`config.mk`:
```
export PLATFORM = asap7
export DESIGN_NAME = wb_image_loader
export DESIGN_NICKNAME = d
export VERILOG_FILES = /design/src/rtl/wb_image_loader.sv
export SDC_FILE = /design/constraint.sdc
export NUM_CORES = 1
export LEC_CHECK = 0
export BUFFER_PORTS_ARGS = -buffer_cell BUFx2_ASAP7_75t_R
export CAP_MARGIN = 20
export CORE_UTILIZATION = 50
export CORNER = TC
export CTS_CLUSTER_DIAMETER = 8
export DETAILED_ROUTE_END_ITERATION = 8
export PLACE_DENSITY = 0.77
export SETUP_SLACK_MARGIN = 50.0
export SLEW_MARGIN = 10
export SYNTH_ARGS = -nofsm -noshare
export SYNTH_HDL_FRONTEND = slang
export SYNTH_SLANG_ARGS = --single-unit
```
`constraint.sdc`:
```
# times in ps, capacitances in fF
create_clock -name wb_clk_i -period 290 [get_ports wb_clk_i]
set_input_delay 0 -clock wb_clk_i [delete_from_list [all_inputs] [get_ports wb_clk_i]]
set_output_delay 0 -clock wb_clk_i [all_outputs]
set_load 1 [all_outputs]
```
`src/rtl/wb_image_loader.sv`:
```
// wb_image_loader: Wishbone classic initiator that fills program SRAM from a byte stream.
// Bytes pack little-endian into words; a partial word is flushed on byte_last.
module wb_image_loader #(
   parameter logic [31:0] BASE_ADDR = 32'h3000_0000,
   parameter int          WORDS     = 512,
   parameter int          TIMEOUT   = 255
) (
   input  logic        wb_clk_i,
   input  logic        wb_rst_i,
   input  logic        start,
   input  logic [7:0]  byte_in,
   input  logic        byte_valid,
   input  logic        byte_last,
   output logic        byte_ready,
   output logic        wbm_cyc_o,
   output logic        wbm_stb_o,
   output logic        wbm_we_o,
   output logic [31:0] wbm_adr_o,
   output logic [31:0] wbm_dat_o,
   output logic [3:0]  wbm_sel_o,
   input  logic        wbm_ack_i,
   output logic        busy,
   output logic        done,
   output logic        error,
   output logic [9:0]  word_count
);

   localparam logic [2:0] S_IDLE    = 3'd0;
   localparam logic [2:0] S_COLLECT = 3'd1;
   localparam logic [2:0] S_WRITE   = 3'd2;
   localparam logic [2:0] S_DONE    = 3'd3;
   localparam logic [2:0] S_ERROR   = 3'd4;

   localparam logic [9:0] WORDS_MAX = 10'(WORDS);
   localparam logic [7:0] TMO_LAST  = 8'(TIMEOUT - 1);

   logic [2:0] state;
   logic [1:0] lane;
   logic [7:0] tmo;
   logic       last_word;
   logic [9:0] wc_next;
   logic       xfer;

   assign wc_next = word_count + 10'd1;
   assign xfer    = byte_valid & byte_ready;

   // The assembly register doubles as the bus data output so it stays
   // frozen for the whole strobe without a second copy.
   always_ff @(posedge wb_clk_i or posedge wb_rst_i) begin
      if (wb_rst_i) begin
         state      <= S_IDLE;
         lane       <= 2'd0;
         tmo        <= 8'd0;
         last_word  <= 1'b0;
         byte_ready <= 1'b0;
         wbm_cyc_o  <= 1'b0;
         wbm_stb_o  <= 1'b0;
         wbm_we_o   <= 1'b0;
         wbm_adr_o  <= 32'd0;
         wbm_dat_o  <= 32'd0;
         wbm_sel_o  <= 4'd0;
         busy       <= 1'b0;
         done       <= 1'b0;
         error      <= 1'b0;
         word_count <= 10'd0;
      end else begin
         case (state)
            S_IDLE, S_DONE, S_ERROR: begin
               if (start) begin
                  state      <= S_COLLECT;
                  lane       <= 2'd0;
                  busy       <= 1'b1;
                  byte_ready <= 1'b1;
                  done       <= 1'b0;
                  error      <= 1'b0;
                  word_count <= 10'd0;
                  wbm_adr_o  <= BASE_ADDR;
                  wbm_dat_o  <= 32'd0;
                  wbm_sel_o  <= 4'd0;
               end
            end
            S_COLLECT: begin
               if (xfer) begin
                  wbm_dat_o[{lane, 3'b000} +: 8] <= byte_in;
                  wbm_sel_o[lane] <= 1'b1;
                  lane <= lane + 2'd1;
                  if (lane == 2'd3 || byte_last) begin
                     state      <= S_WRITE;
                     last_word  <= byte_last;
                     tmo        <= 8'd0;
                     byte_ready <= 1'b0;
                     wbm_cyc_o  <= 1'b1;
                     wbm_stb_o  <= 1'b1;
                     wbm_we_o   <= 1'b1;
                  end
               end
            end
            S_WRITE: begin
               if (wbm_ack_i) begin
                  wbm_cyc_o  <= 1'b0;
                  wbm_stb_o  <= 1'b0;
                  wbm_we_o   <= 1'b0;
                  word_count <= wc_next;
                  lane       <= 2'd0;
                  wbm_adr_o  <= wbm_adr_o + 32'd4;
                  wbm_dat_o  <= 32'd0;
                  wbm_sel_o  <= 4'd0;
                  if (last_word || wc_next == WORDS_MAX) begin
                     state <= S_DONE;
                     busy  <= 1'b0;
                     done  <= 1'b1;
                  end else begin
                     state      <= S_COLLECT;
                     byte_ready <= 1'b1;
                  end
               end else if (tmo == TMO_LAST) begin
                  state     <= S_ERROR;
                  busy      <= 1'b0;
                  error     <= 1'b1;
                  wbm_cyc_o <= 1'b0;
                  wbm_stb_o <= 1'b0;
                  wbm_we_o  <= 1'b0;
               end else begin
                  tmo <= tmo + 8'd1;
               end
            end
            default: begin
               state <= S_IDLE;
            end
         endcase
      end
   end

endmodule

```
==> results.sh <==
export IMPL_hold_viol=0
export IMPL_cts_buffers_inserted=9
export IMPL_final_nets=858
export IMPL_cp_cell_sequence="OR3x1 -> OR4x1 -> OR4x1 -> BUFx6f -> NOR3x2 -> AND5x1 -> AO21x2"
export IMPL_drc_errors=0
export IMPL_worstHoldStart="wbm_ack_i"
export IMPL_grt_pass1_wl_mm=2.785
export IMPL_routedWlPerCell_um=2.028
export IMPL_synth_top_area_share=0.5105
export IMPL_gr_total_overflow=0
export IMPL_clock_power_share=0.140
export IMPL_yosys_top_cells_count="DFFASRHQNx1, INVx1, AND3x1, AO21x1, OR3x1"
export IMPL_worst_setup_path_type="register to register"
export IMPL_yosysWarnings=1
export IMPL_pwr_share_comb=0.597
export IMPL_area_growth_pct=45.04
export IMPL_dr_pass1_iters=4
export IMPL_synth_main_ff_cell="DFFASRHQNx1"
export IMPL_synth_distinct_cells=31
export IMPL_slew_violations=0
export IMPL_cts_sinks=95
export IMPL_diodes=0
export IMPL_p_int_mw=0.9482
export IMPL_yosysTopAreaCell="DFFASRHQNx1"
export IMPL_failed_checks="negative setup slack"
export IMPL_finalCriticalPeriod_ps=320.0
export IMPL_worstPathArrival_ps=368
export IMPL_cp_slowest_cell="DFFASRHQNx1"
export IMPL_vias_per_cell=6.757
export IMPL_synthArstFlopShare=1.000
export IMPL_htree_levels=3
export IMPL_netlist_top_cells_area="DFFASRHQNx1, AND3x1, INVx1, AO21x1, OAI21x1"
export IMPL_layout_setup_ws_ps=-30.00
export IMPL_max_freq_mhz=3125
export IMPL_dieArea_um2=192.6
export IMPL_fin_util=0.7451
export IMPL_tritoncts="done"
export IMPL_ys_ff_latch=95
export IMPL_pre_cts_slack_ps=-24.20
export IMPL_max_slew_margin=0.7150
export IMPL_place_congestion=0.5315
export IMPL_clk_latency_ps=66
export IMPL_cts_reportedPaths_clkPinSlew_ps=28
export IMPL_vias=6304
export IMPL_drive_gt1_frac=0.4179
export IMPL_drt_antenna_violating_nets=0
export IMPL_whs_path_depth=4
export IMPL_r2r_cells=7
export IMPL_p_leak_nw=94.63
export IMPL_drv_cap=0
export IMPL_syn_area_um2=70.54
export IMPL_rsz0062_at_grt="yes"
export IMPL_skew_ps=4.699
export IMPL_critPathCaptureType="register"
export IMPL_cpMostUsedCell="OR4x1"
export IMPL_routed_wl_mm=1.892
export IMPL_hold_slack_ps=6.985
export IMPL_worst_r2r_endpoint="wbm_adr_o[31]"
export IMPL_detailed_place_hpwl_mm=1.161
export IMPL_grt_pass1_vias=5677
export IMPL_core_area_um2=137.3
export IMPL_grt_max_degree=50
export IMPL_status="finished, violations left"
export IMPL_cp_max_fo=6
export IMPL_min_path_type="primary input to register"
export IMPL_synth_seq_area_share=0.5105
export IMPL_p_switching_mw=0.5769
export IMPL_synth_avg_cell_area_um2=0.1400
export IMPL_sequentialPowerShare=0.262
export IMPL_start_util=0.5138
export IMPL_synthesis_instances=504
export IMPL_period_share=1.103
export IMPL_port_buffers=96
export IMPL_dieHeight_um=13.88
export IMPL_critPathMaxStageDelay_ps=64
export IMPL_root_buffer="BUFx4"
export IMPL_cp_required_ps=338
export IMPL_top_level_ports=99
export IMPL_hold_end="busy"
export IMPL_r2r_start="wbm_adr_o[15]"
export IMPL_die_x_um=13.88
export IMPL_vdd_drop_max_uv=6712
export IMPL_power_density_nw_per_um2=14910
export IMPL_track_usage=0.1112
export IMPL_rows=43
export IMPL_cp_start_kind="register"
export IMPL_setup_violations=82
export IMPL_drt_iter0_drc=127
export IMPL_r2r_setup_slack_ps=-30
export IMPL_clk_path_buf_depth=2
export IMPL_switching_share=0.3783
export IMPL_worst_pin_slew_ps=91.19
==> per-stage QoR <==
| step | cell area [um^2] | setup TNS, ps | power, mW | instances |
|---|---|---|---|---|
| after floorplan | 74.78 | -1722 | 0.8111 | 599 |
| after global placement | 89.74 | -368.7 | 1.012 | 835 |
| after detailed placement | 89.74 | -722.7 | 1.023 | 835 |
| after CTS | 98.63 | -358.7 | 1.397 | 911 |
| after global routing | 102.3 | -1761 | 1.569 | 933 |
| final | 102.3 | -1341 | 1.525 | 933 |
==> layout make-up <==
cell class                      count  area [um^2]
Sequential cell                    95        36.01
Fill cell                         596        34.99
Multi-Input combinational cell    293        30.34
Timing Repair Buffer              252        23.40
Inverter                           96        4.257
Tie cell                           97        4.243
Tap cell                           86        2.508
Clock buffer                       14        1.545
==> how the worst max path moves through the flow <==
stage	slack, ps	to	depth (start not counted)	start
finish	-30	wbm_adr_o[31]	7	wbm_adr_o[15]
CTS	-25	wbm_adr_o[28]	7	wbm_adr_o[15]
floorplan	-35	wbm_adr_o[14]	7	state[2]
global placement	-20	wbm_adr_o[28]	7	wbm_adr_o[17]
global route	-34	wbm_adr_o[31]	7	wbm_adr_o[15]
detailed placement	-24	wbm_adr_o[28]	7	wbm_adr_o[16]
==> timing repair <==
action	4_1_cts	5_1_grt
cloned	7	5
resized for setup	57	33
endpoints found under the setup margin	92	95
hold buffers	26	0
endpoints found under the hold margin	124	0
setup buffers	29	17
pin swaps	70	64
==> logic make-up after synthesis <==
group                  share of synthesized area
buffers and inverters                    0.08206
AO/OA/AOI/OAI                             0.1474
flip-flops                                0.5105
AND/OR/NAND/NOR                           0.2313
other                                   0.001240
XOR/XNOR                                 0.02749
==> critical path, delay by kind of cell, from the launching register on <==
kind / cells / cell delay (ps)
AND/OR/NAND/NOR: 5 / 194
flip-flops: 1 / 64
AO/OA/AOI/OAI: 1 / 18
buffers and inverters: 1 / 24
==> layer usage <==
metal,vias up,wire length [um],GRT usage
M5,0,80,0.03467
M4,92,260,0.02524
M7,-,0,0
M6,0,0,0
M2,3364,595,0.2531
M3,595,956,0.2320
M1,2253,-,-
==> layout by cell type, fill, tap and decap left out, types with 2 or more instances in the layout <==
cell / n
AND2x2: 22
AND2x4: 3
AND3x1: 58
AND3x4: 3
AO21x1: 42
AO21x2: 7
AOI21x1: 7
BUFx10: 2
BUFx12f: 4
BUFx2: 124
BUFx3: 83
BUFx4: 11
BUFx4f: 2
BUFx6f: 40
DFFASRHQNx1: 95
INVx1: 93
INVx2: 2
NAND2x1: 19
NAND2x2: 4
NOR2x1: 6
NOR3x2: 2
OA211x2: 9
OA21x2: 10
OA31x2: 2
OAI21x1: 22
OR2x2: 3
OR3x1: 24
OR3x2: 2
OR4x1: 21
OR4x2: 3
OR5x1: 4
TIEHIx1: 95
TIELOx1: 2
XNOR2x2: 8
XOR2x2: 3
==> flip-flops by register name (all words and copies together), names as in the netlist <==
signal and cells:
wbm_we_o 1, tmo 8, byte_ready 1, wbm_adr_o 30
word_count 10, state 3, wbm_dat_o 32, done 1
last_word 1, lane 2, busy 1, error 1
wbm_sel_o 4
==> power by group through the flow <==
stage | combinational (mW) | sequential [mW] | clock [mW]
2_1_floorplan | 0.389 | 0.422 | 0
3_3_place_gp | 0.605 | 0.407 | 0
3_5_place_dp | 0.614 | 0.409 | 0
4_1_cts | 0.783 | 0.400 | 0.214
5_1_grt | 0.940 | 0.403 | 0.226
6_report | 0.911 | 0.400 | 0.214
Power figures use the tool's default switching activity.
